[config.mk]
export PLATFORM = ihp-sg13g2
export DESIGN_NAME = booth_mult_seq
export DESIGN_NICKNAME = d
export VERILOG_FILES = /design/src/rtl/booth_mult_seq.sv
export SDC_FILE = /design/constraint.sdc
export NUM_CORES = 1
export LEC_CHECK = 0
export BUFFER_PORTS_ARGS = -buffer_cell sg13g2_buf_4
export CAP_MARGIN = 0
export CORE_MARGIN = 18
export CORE_UTILIZATION = 38
export CTS_BUF_LIST = sg13g2_buf_4
export DETAILED_ROUTE_END_ITERATION = 6
export PLACE_DENSITY = 0.53
export SYNTH_ARGS = -nofsm -noshare
export SYNTH_HDL_FRONTEND = slang
export SYNTH_SLANG_ARGS = --single-unit
[constraint.sdc]
create_clock -name clk -period 5 [get_ports clk]
set_input_delay 0.5 -clock clk [delete_from_list [all_inputs] [get_ports clk]]
set_output_delay 0.5 -clock clk [all_outputs]
set_load 0.01 [all_outputs]
[src/rtl/booth_mult_seq.sv]
// booth_mult_seq
// Sequential radix-4 Booth multiplier. It retires one Booth digit per clock,
// so a transaction takes DATA_WIDTH/2+1 digit cycles plus one cycle to
// register the product. Each transaction can be signed or unsigned.
// DATA_WIDTH must be even and at least 4.
//
// Ports
//   clk       rising-edge clock
//   rst_n     asynchronous, active-low reset
//   i_valid   operand pair offered (accepted only in IDLE while o_ready=1)
//   o_ready   block can accept operands (registered)
//   i_signed  1 = two's-complement operands, 0 = unsigned; sampled with operands
//   i_a       multiplicand
//   i_b       multiplier
//   o_valid   o_c holds a valid product (registered)
//   i_ready   downstream accepts the product (used only in DONE)
//   o_c       2*DATA_WIDTH-bit product (registered; keeps last value after handoff)
module booth_mult_seq #(
  parameter int DATA_WIDTH = 32
) (
  input  logic                    clk,
  input  logic                    rst_n,
  input  logic                    i_valid,
  output logic                    o_ready,
  input  logic                    i_signed,
  input  logic [DATA_WIDTH-1:0]   i_a,
  input  logic [DATA_WIDTH-1:0]   i_b,
  output logic                    o_valid,
  input  logic                    i_ready,
  output logic [2*DATA_WIDTH-1:0] o_c
);

  // Extended operand width. Two extra bits let an unsigned operand be handled
  // as a positive signed number, so both modes use the same digit count.
  localparam int W  = DATA_WIDTH + 2;
  localparam int N  = DATA_WIDTH / 2 + 1;
  localparam int CW = $clog2(N + 1);
  localparam logic [CW-1:0] LAST = CW'(N);

  typedef enum logic [1:0] {IDLE, BUSY, DONE} state_t;

  state_t                 state;
  logic signed [2*W-1:0]  acc;
  // Multiplicand, pre-shifted by 2 bits per digit so it always carries the
  // 4^k weight of the digit being processed.
  logic signed [2*W-1:0]  a_sh;
  // Extended multiplier with the implicit b[-1]=0 appended at bit 0; shifted
  // right by 2 per digit so the current Booth triplet is always bits [2:0].
  logic        [W:0]      b_sh;
  logic        [CW-1:0]   cnt;

  // Radix-4 Booth recoding of one triplet into a partial product (mod 2^(2W)).
  function automatic logic signed [2*W-1:0] booth_pp(
    input logic        [2:0]     dig,
    input logic signed [2*W-1:0] a
  );
    case (dig)
      3'b001, 3'b010: booth_pp = a;
      3'b011:         booth_pp = a <<< 1;
      3'b100:         booth_pp = -(a <<< 1);
      3'b101, 3'b110: booth_pp = -a;
      default:        booth_pp = '0;
    endcase
  endfunction

  always_ff @(posedge clk or negedge rst_n) begin
    if (!rst_n) begin
      state   <= IDLE;
      o_ready <= 1'b0;
      o_valid <= 1'b0;
      o_c     <= '0;
      acc     <= '0;
      a_sh    <= '0;
      b_sh    <= '0;
      cnt     <= '0;
    end else begin
      case (state)
        IDLE: begin
          // o_ready is low only right after reset; raise it one edge later.
          if (!o_ready) begin
            o_ready <= 1'b1;
          end else if (i_valid) begin
            a_sh    <= {{(2*W-DATA_WIDTH){i_a[DATA_WIDTH-1] & i_signed}}, i_a};
            b_sh    <= {{2{i_b[DATA_WIDTH-1] & i_signed}}, i_b, 1'b0};
            acc     <= '0;
            cnt     <= '0;
            o_ready <= 1'b0;
            state   <= BUSY;
          end
        end
        BUSY: begin
          // All N digits are in the accumulator once cnt reaches N; the extra
          // cycle registers the product, giving a fixed N+1 edge latency.
          if (cnt == LAST) begin
            o_c     <= acc[2*DATA_WIDTH-1:0];
            o_valid <= 1'b1;
            state   <= DONE;
          end else begin
            acc  <= acc + booth_pp(b_sh[2:0], a_sh);
            a_sh <= a_sh <<< 2;
            b_sh <= b_sh >> 2;
            cnt  <= cnt + 1'b1;
          end
        end
        DONE: begin
          if (i_ready) begin
            o_valid <= 1'b0;
            o_ready <= 1'b1;
            state   <= IDLE;
          end
        end
        default: state <= IDLE;
      endcase
    end
  end

endmodule
# Word level (Yosys, flattened, before mapping)

Cells that the tools add are included.
Widths: inputs -> output; s select.

Bits in registers: 244
Input bits: 69
Output and inout port bits: 66
Word-level logic and storage cells: 70

$add $sub $neg: 4
Eq/ne operators: 14
Muxes and demuxes: 31
Bitwise gates (word level): 2
Reductions and logical operators: 11

Operators by type and width:

| kind                | number |
|---|---|
| $mux 68             | 8 |
| $pmux 68 s2         | 2 |
| $pmux 68 s4         | 1 |
| $neg 68->68         | 2 |
| $mux 35             | 3 |
| $pmux 35 s2         | 1 |
| $add 68x68->68      | 1 |
| $mux 5              | 3 |
| $ne 2x2->1 const B  | 5 |
| $pmux 5 s2          | 1 |
| $eq 3x3->1 const B  | 3 |
| $mux 2              | 4 |
| $reduce_and 4->1    | 2 |
| $eq 3x2->1 const B  | 2 |
| $pmux 2 s3          | 1 |
| $reduce_bool 2->1   | 3 |
| $add 5x1->5 const B | 1 |
| $eq 5x5->1 const B  | 1 |
| $mux 1              | 5 |
| $pmux 1 s2          | 2 |
| $reduce_and 2->1    | 2 |
| $reduce_or 2->1     | 2 |
| $eq 3x1->1 const B  | 1 |
| $reduce_and 3->1    | 1 |
| other kinds (4)     | 5 |

# Logic depth before layout (Yosys ltp)

Gate-level depths: netlist of run 1.

Word-level depth: 8
Gate-level depth with buffers: 30
Gate-level depth less buffers: 21

# Least setup slack after synthesis of run 1

OpenSTA, ideal clock, no wires.

Kind: register to register
Start: reg a_sh[1]
End: reg acc[63]
Library setup time: 119 ps
Arrival: 3441 ps
Required time: 4881 ps
Setup slack: 1439 ps
Stages on the path, launching flop included: 28
Buffers on the path: 6
Clock period less this slack: 3561 ps
Cells stage by stage: dfrbpq_1 buf_8 or4_1 buf_4 nor4_2 buf_8 a21oi_1 nor3_1 nand2_2 a221oi_1 a221oi_1 or3_1 buf_2 a221oi_1 a21oi_1 or4_1 buf_4 a221oi_1 nand4_1 nand4_1 nand4_1 nand3_1 buf_8 nor4_2 or4_1 and3_2 nor4_1 nand3b_1

Longest elaborated chain between the ends: 7
Elaborated cells between the ends (all ways): 8
Classes of those cells: add/sub (3); mux (5)

Ends and longest elaborated chain:

| item                           | line   | source |
|---|---|---|
| from (decl)                    | 46     | `logic signed [2*W-1:0] a_sh;` |
| from (signal assigned)         | 83     | `a_sh <= {{(2*W-DATA_WIDTH){i_a[DATA_WIDTH-1] & i_signed}}, i_a};` |
| from (signal assigned)         | 100    | `a_sh <= a_sh <<< 2;` |
| $neg 68->68 (on tied branches) | 61, 60 |  |
| $pmux 68 s4 *                  | 57     | `case (dig)` |
| $mux 68 *                      | 94     | `if (cnt == LAST) begin` |
| $mux 68 *                      | 77     | `case (state)` |
| $add 68x68->68 *               | 99     | `acc <= acc + booth_pp(b_sh[2:0], a_sh);` |
| $mux 68 *                      | 94     |  |
| $pmux 68 s2 *                  | 77     |  |
| to (signal assigned)           | 99     |  |
| to (decl)                      | 43     | `logic signed [2*W-1:0] acc;` |

Every way passes the cells marked *; elsewhere a longest branch is shown, timed or not. The select of a mux whose other input is x is not followed.
A chain may end at the register's enable or synchronous reset.

# Worst setup path after layout of run 1

Start: reg a_sh[19]
End: reg acc[63]

The elaborated chain is that of the path after synthesis.

==> out/results.ini, run 1 <==
[grt]
grt_util_all_layers_pct=9.64
grt_max_degree=9
antenna_found_initial=1
grt_overflow=0
grt_pass1_vias=20900
grt_pass1_wl_um=142000

[yosys]
yosysTopAreaCell=dfrbpq_1
postSynthCellCount=2915
synthesis.area_um2=37200
seq_area_frac_synth_pct=31.0
post-synth-top-count-cell=o21ai_1
syn_nets=2984
synth_top_area_share_pct=31.0
synth_commonest_cells=o21ai_1 (362), nand2_1 (305), buf_1 (296)
avgSynthCellArea_um2=12.8
synth_seq_cells=235
synth_area_leaders=dfrbpq_1 (31%), o21ai_1 (8.8%), a21oi_1 (6.4%), nand2_1 (6.0%), buf_1 (5.8%)
ys_types=36
synth-main-ff-cell=dfrbpq_1
yosysWarnings=1

[worst_hold_path]
hold_class=in2reg
holdPathStages=3

[die]
start_util_pct=38.4
die_y_um=349
core_um2=96900
die_x_um=349
rows=82
die-area_um2=122000
pin_count=135
n_tap_cell=0

[cts]
tritoncts=built
path_clk_slew_ps=50
root_buffer=buf_4
cts_max_level=3
clk_path_buf_depth=3
clkLatencyLatePin_ps=470
cts.sinks=235
cts_buffers=55
cts-hold-fix-buffers=0

[placed_design]
place_congestion=0.523
port_buffers=134
dp_cells=2983
dp_hpwl_um=72800

[job]
drv_cap=0

[sta]
min_period_ps=4570
worstMarginPinSlew_ps=578
drv_fanout=0
drv_slew=0
grt_setup_unrepaired=false
finalSetupViolCount=0
final.period_utilization_pct=91.4
finClkSkew_ps=37.3
relSlewSlack_pct=77.0
clock.fmax_mhz=219
finalHoldViolations=0
setup_tns_ps=0

[layout]
fillCellCount=6280
layout-drive-gt1-share_pct=7.99
fin_cells=3078
final_nets=3113
syn_to_final_growth_pct=5.33
antenna_cells=0

[setup_path]
critPathRequiredTime_ps=5350
reg2reg_depth=24
critical_path.max_fanout=8
crit_type=reg2reg
cp.arrival_ps=4910
startpoint_type=register
end_kind=register

[detailed_routing]
vias=21000
drtIter0Drc=1454
wl_um=91000
drc=0
vias_per_cell=6.83
drt-metal2-wl_um=40000
drt_pass1_iterations=5
ant_nets=0
wl_per_cell_um=29.6
wl_metal3_um=46900
wl_metal4_um=3520

[status]
status=completed

[repair_timing]
item                                    4_1_cts  5_1_grt
setup buffers                                 0        4
endpoints found under the setup margin        0        4
resized for setup                             0        1
[layout by cell type (no fill, tap or decap), types with 23 or more instances in the layout]
| cell type | n |
|---|---|
| or2_1 | 34 |
| nand2b_1 | 41 |
| nand2_1 | 305 |
| a21oi_1 | 262 |
| nand3_1 | 78 |
| a22oi_1 | 76 |
| nor2b_1 | 45 |
| xnor2_1 | 92 |
| buf_1 | 332 |
| and2_1 | 118 |
| buf_4 | 191 |
| nor4_1 | 28 |
| inv_1 | 139 |
| mux2_1 | 48 |
| nor3_1 | 85 |
| nor2_1 | 195 |
| o21ai_1 | 362 |
| nand3b_1 | 35 |
| a221oi_1 | 104 |
| nand4_1 | 54 |
| a21o_1 | 63 |
| or4_1 | 23 |
| dfrbpq_1 | 235 |
[worst max-delay path, stage by stage (launching register included)]
cell and delay, ps:
dfrbpq_1 260, nor4_2 290, nand4_1 270, buf_2 180, buf_1 120, or4_1 260
mux2_1 140, a22oi_1 270, xnor2_1 160, nor4_2 240, nand3b_1 170, or4_1 190
a21oi_1 80, or4_1 150, buf_1 190, a22oi_1 170, nand4_1 120, nand3_1 160
o21ai_1 70, nand3_1 300, nor4_2 220, or4_1 150, and3_2 150, nor4_1 50
nand3b_1 100
[final cells by class]
cell class              count  area [µm²]  share of cell area (%)
clock inverters            34         223                   0.570
flip-flops and latches    235       11500                    29.4
inverters                 122         664                    1.70
clock buffers              57         827                    2.11
multi-input cells        2155       21500                    54.9
repair buffers            475        4440                    11.3
[state kept, by name (all words and copies together) (netlist names)]
signal   flops
a_sh        64
acc         64
b_sh        34
cnt          5
o_c         64
o_ready      1
o_valid      1
state        2
[metrics by stage]
stage          area, µm²  setup WS [ps]  util, %  hold slack [ps]
2_1_floorplan      37200           1440        -              261
3_3_place_gp       38100            367     39.3              272
3_5_place_dp       38100            307     39.3              276
4_1_cts            39100            281     40.4              177
5_1_grt            39200           20.8     40.4              147
6_report           39200            432     40.4              233
[final timing paths]
| path | slack, ps | from | to |
|---|---|---|---|
| worst max-delay path | 430 | a_sh[19] | acc[63] |
| worst min-delay path | 230 | i_signed | b_sh[33] |
| worst max register to register | 430 | a_sh[19] | acc[63] |
| worst min register to register | 290 | b_sh[15] | b_sh[15] |
| max in group asynchronous | 3450 | rst_n | acc[17] |
| min in group asynchronous | 270 | rst_n | acc[62] |
[cells by family (layout without fill, tap and decap cells)]
group	Yosys count	in the layout	synth area share [%]
AND/OR/NAND/NOR	1121	1121	27.2
AO/OA/AOI/OAI	872	872	23.9
buffers and inverters	525	688	11.2
flip-flops	235	235	31.0
XOR/XNOR	114	114	4.45
multiplexers	48	48	2.34
[routing by layer]
metal | GRT usage [%] | vias to the layer above | share of wire, %
Metal4 | 0.121 | 43 | 3.9
Metal2 | 20.5 | 9822 | 44
Metal1 | - | 10600 | -
Metal3 | 17.9 | 615 | 52
Metal5 | 0.137 | - | 0.62
Power of run 1 is left out: the tool's default activity adds up to more than one toggle a clock period on the data nets, which glitch-free logic cannot reach.
==> inputs of run 2 (changes only) <==
CORE_ASPECT_RATIO = 1.25   (was unset)
clock period = 5.9 ns   (was 5 ns; I/O delays follow)
==> out/results.ini, run 2 (synthesized netlist as in run 1, its figures left out) <==
[sta]
clock.fmax_mhz=200
finalSetupViolCount=0
relSlewSlack_pct=75.4
whs_ps=284
finClkSkew_ps=38.8
drv_fanout=0
finalHoldViolations=0
drv_slew=0
grt_setup_unrepaired=false
setup_ws_ps=896
setup_tns_ps=0
worstMarginPinSlew_ps=617
min_period_ps=5000
final.period_utilization_pct=84.8

[worst_hold_path]
min-delay-start=o_c[30]
holdPathStages=2
hold_class=reg2reg
min_to=o_c[30]

[cts]
tritoncts=built
cts_resized=0
path_clk_slew_ps=50
root_buffer=buf_4
cts.sinks=235
cts_max_level=3
clk_path_buf_depth=3
cts-hold-fix-buffers=0
clkLatencyLatePin_ps=460
cts_buffers=52
postCtsSetupRepairBufs=0

[job]
drv_cap=0

[setup_path]
crit_type=reg2reg
r2r_start=a_sh[0]
startpoint_type=register
critPathRequiredTime_ps=6220
end_kind=register
critical_path.max_fanout=8
r2r_end=acc[63]
cp.arrival_ps=5320
reg2reg_depth=21
reg2reg_slack_ps=900

[grt]
grt_max_degree=9
antenna_found_initial=0
grt_pass1_wl_um=140000
grt_pass1_vias=20700
grt_util_all_layers_pct=9.60
grt_overflow=0

[detailed_routing]
ant_nets=0
wl_um=90300
drtIter0Drc=1386
vias_per_cell=6.88
drt_pass1_iterations=5
drc=0
wl_per_cell_um=29.7
vias=20900

[layout]
final_nets=3076
final_common_cell=o21ai_1
antenna_cells=0
largestRegisters=a_sh x64, acc x64, o_c x64
syn_to_final_growth_pct=4.51
fillCellCount=6325
layout-drive-gt1-share_pct=7.57
utilization_pct=40.0
layout.cells.most_common_list=o21ai_1 (362), buf_1 (307), nand2_1 (305)

[die]
die_y_um=386
die-area_um2=122000
n_tap_cell=0
start_util_pct=38.3
die_x_um=316
pin_count=135
rows=92
core_um2=97200

[placed_design]
place_ws_ps=964
port_buffers=134
dp_hpwl_um=72400
place_congestion=0.507

[status]
status=completed

[run 2: through the flow]
stage	cells	area [µm²]
final	3037	38900
after global routing	3037	38900
after CTS	3037	38900
after detailed placement	2953	37800
after global placement	2953	37800
after floorplan	2915	37200
[run 2: worst max path at each step]
| stage | from | to | slack [ps] |
|---|---|---|---|
| 2_1_floorplan | a_sh[1] | acc[63] | 2340 |
| 3_3_place_gp | b_sh[1] | acc[58] | 1090 |
| 3_5_place_dp | a_sh[0] | acc[63] | 960 |
| 4_1_cts | a_sh[0] | acc[63] | 940 |
| 5_1_grt | a_sh[0] | acc[63] | 400 |
| 6_report | a_sh[0] | acc[63] | 900 |
[run 2: per-layer routing]
layer,track usage [%],wire [µm]
Metal2,21.2,41600
Metal3,17.2,45000
Metal4,0.239,3580
Metal5,0.0453,154
[run 2: layout make-up]
class | count | area [µm²] | area share [%]
sequential | 235 | 11500 | 29.6
inverter | 122 | 664 | 1.71
timing repair buffer | 441 | 4170 | 10.7
clock buffer | 57 | 827 | 2.13
multi-input combinational | 2155 | 21500 | 55.3
clock inverter | 27 | 185 | 0.476
[run 2: worst max-delay path, cell delays in order, from the launching register on]
cell and delay [ps]:
dfrbpq_1 240, nor4_2 420, nand4_1 590, nor2_1 360, nand4_1 490, nor4_2 310
and2_1 180, nand2b_1 100, xnor2_1 100, a22oi_1 70, a21oi_1 340, xnor2_1 200
nand4_1 210, nor2_1 100, nand4_1 140, nand4_1 80, nand3_1 260, nor4_2 210
or4_1 150, a21oi_1 80, nor4_1 140, nand3b_1 110
Power of run 2 is left out for the same reason.
==> inputs of run 3 (changes only) <==
ABC_AREA = 1   (was unset)
PLACE_DENSITY = 0.54   (was 0.53)
clock period = 5 ns   (was 5.9 ns; I/O delays follow)
==> out/results.ini, run 3 <==
[status]
status=completed

[setup_path]
critPathRequiredTime_ps=5310
critical_path.max_fanout=5
end_kind=register
crit_slowest_cell=dfrbpq_2
startpoint_type=register
slowest_delay_ps=200
cp.arrival_ps=5150
crit_type=reg2reg
cpMostUsedCell=nand4_1

[grt]
grt_pass1_wl_um=90100
grt_max_degree=9
grt_overflow=0
grt_util_all_layers_pct=7.99
grt_pass1_vias=14300
antenna_found_initial=0

[cts]
path_clk_slew_ps=50
cts_max_level=3
clk_path_buf_depth=3
cts.sinks=235
cts-hold-fix-buffers=0
tritoncts=built
clkLatencyLatePin_ps=420
cts_buffers=50
root_buffer=buf_4

[yosys]
postSynthCellCount=2186
synth_area_leaders=dfrbpq_1 (41%), nand2_1 (13%), o21ai_1 (10%), nor2_1 (5.2%), a21oi_1 (4.8%)
synth_commonest_cells=nand2_1 (479), o21ai_1 (305), dfrbpq_1 (235)
synth_seq_cells=235
synth-xor-area-share_pct=3.35
synth_comb_area_leader=simple AND/OR/NAND/NOR gates
yosysTopAreaCell=dfrbpq_1
synth-simple-area-share_pct=28.2
synth_compound_area_share_pct=17.2
yosysWarnings=1
syn_nets=2255
seq_area_frac_synth_pct=41.5
avgSynthCellArea_um2=12.7
synth_mux_area_share_pct=0.850
ys_types=31
synth-main-ff-cell=dfrbpq_1
synth_top_area_share_pct=41.5
post-synth-top-count-cell=nand2_1
synthesis.area_um2=27800

[detailed_routing]
wl_metal4_um=1650
wl_um=57500
drt-metal2-wl_um=30800
drtIter0Drc=638
wl_metal3_um=25000
drt_pass1_iterations=5
ant_nets=0
drc=0
wl_per_cell_um=23.2
vias_per_cell=5.87
vias=14500

[die]
pin_count=135
rows=79
die-area_um2=93900
n_tap_cell=0
start_util_pct=38.5
die_x_um=278
core_um2=72100
die_y_um=338

[sta]
finClkSkew_ps=19.3
finalSetupViolCount=0
relSlewSlack_pct=77.0
setup_ws_ps=163
final.period_utilization_pct=96.7
clock.fmax_mhz=207
grt_setup_unrepaired=true
min_period_ps=4840
drv_fanout=0
finalHoldViolations=0
worstMarginPinSlew_ps=578
drv_slew=0

[layout]
syn_to_final_growth_pct=13.0
final_nets=2517
final_common_cell=nand2_1
utilization_pct=43.5
fillCellCount=4585
area.sequential_um2=11500
antenna_cells=0
multi_input_area_um2=13900
layout.cells.most_common_list=nand2_1 (457), o21ai_1 (305), inv_1 (244)
layout-drive-gt1-share_pct=11.7
largestRegisters=a_sh x64, acc x64, o_c x64

[placed_design]
dp_hpwl_um=45500
port_buffers=134
place_congestion=0.521
place_ws_ps=81.0

[worst_hold_path]
hold_class=in2reg

[job]
drv_cap=0

[run 3: cell count changes after synthesis, sizes merged, moves of 39 or more]
cell	delta
buf	-252
nand2	+182
a21oi	-121
inv	+116
and2	-102
a221oi	-86
nor3	-61
a21o	-59
o21ai	-57
xnor2	-45
a22oi	-43
nor4	-39
[run 3: stage by stage]
| step | setup TNS [ps] | std cells | hold slack [ps] | cell area (µm²) |
|---|---|---|---|---|
| after global placement | 0 | 2351 | 280 | 29800 |
| after global routing | -1130 | 2476 | 188 | 31400 |
| after floorplan | 0 | 2186 | 268 | 27800 |
| final | 0 | 2476 | 249 | 31400 |
| after detailed placement | 0 | 2351 | 284 | 29800 |
| after CTS | 0 | 2431 | 209 | 30800 |
[run 3: timing repair]
item                                    4_1_cts  5_1_grt
setup buffers                                 0       45
gates resized for setup                       0       56
endpoints found under the setup margin        0       14
[run 3: worst max-delay path, delay by kind of cell, from the launching register on]
kind,cells,cell delay (ps)
buffers and inverters,5,500
xor gates and xnor gates,1,130
DFF,1,200
and+or+nand+nor,34,3890
[run 3: layout make-up]
| class | count | share of cell area [%] |
|---|---|---|
| Multi-Input combinational cell | 1562 | 44.4 |
| Inverter | 238 | 4.16 |
| Sequential cell | 235 | 36.7 |
| Clock inverter | 23 | 0.486 |
| Clock buffer | 57 | 2.64 |
| Timing Repair Buffer | 361 | 11.6 |
[run 3: path summary, 6_finish.rpt]
path	from	end	slack, ps	cells past startpoint
worst max-delay path	a_sh[0]	acc[63]	160	40
worst min-delay path	i_a[0]	a_sh[0]	250	3
worst min register to register	o_c[54]	o_c[54]	290	2
min in group asynchronous	rst_n	a_sh[21]	310	1
max in group asynchronous	rst_n	o_c[13]	3450	6
worst max register to register	a_sh[0]	acc[63]	160	40
[run 3: logic make-up (layout without fill, tap and decap cells)]
| kind of cell | Yosys count | in the layout |
|---|---|---|
| AND/OR/NAND/NOR | 979 | 979 |
| XOR/XNOR | 64 | 64 |
| buffers and inverters | 389 | 679 |
| AO/OA/AOI/OAI | 506 | 506 |
| multiplexers | 13 | 13 |
| flip-flops | 235 | 235 |
[run 3: metal layers]
metal | share of wire [%] | vias up | track usage [%]
Metal1 | - | 7814 | -
Metal2 | 54 | 6457 | 19.5
Metal3 | 44 | 268 | 13.0
Metal4 | 2.9 | 0 | 0.129
Metal5 | 0 | - | 0
Power of run 3 is left out for the same reason.
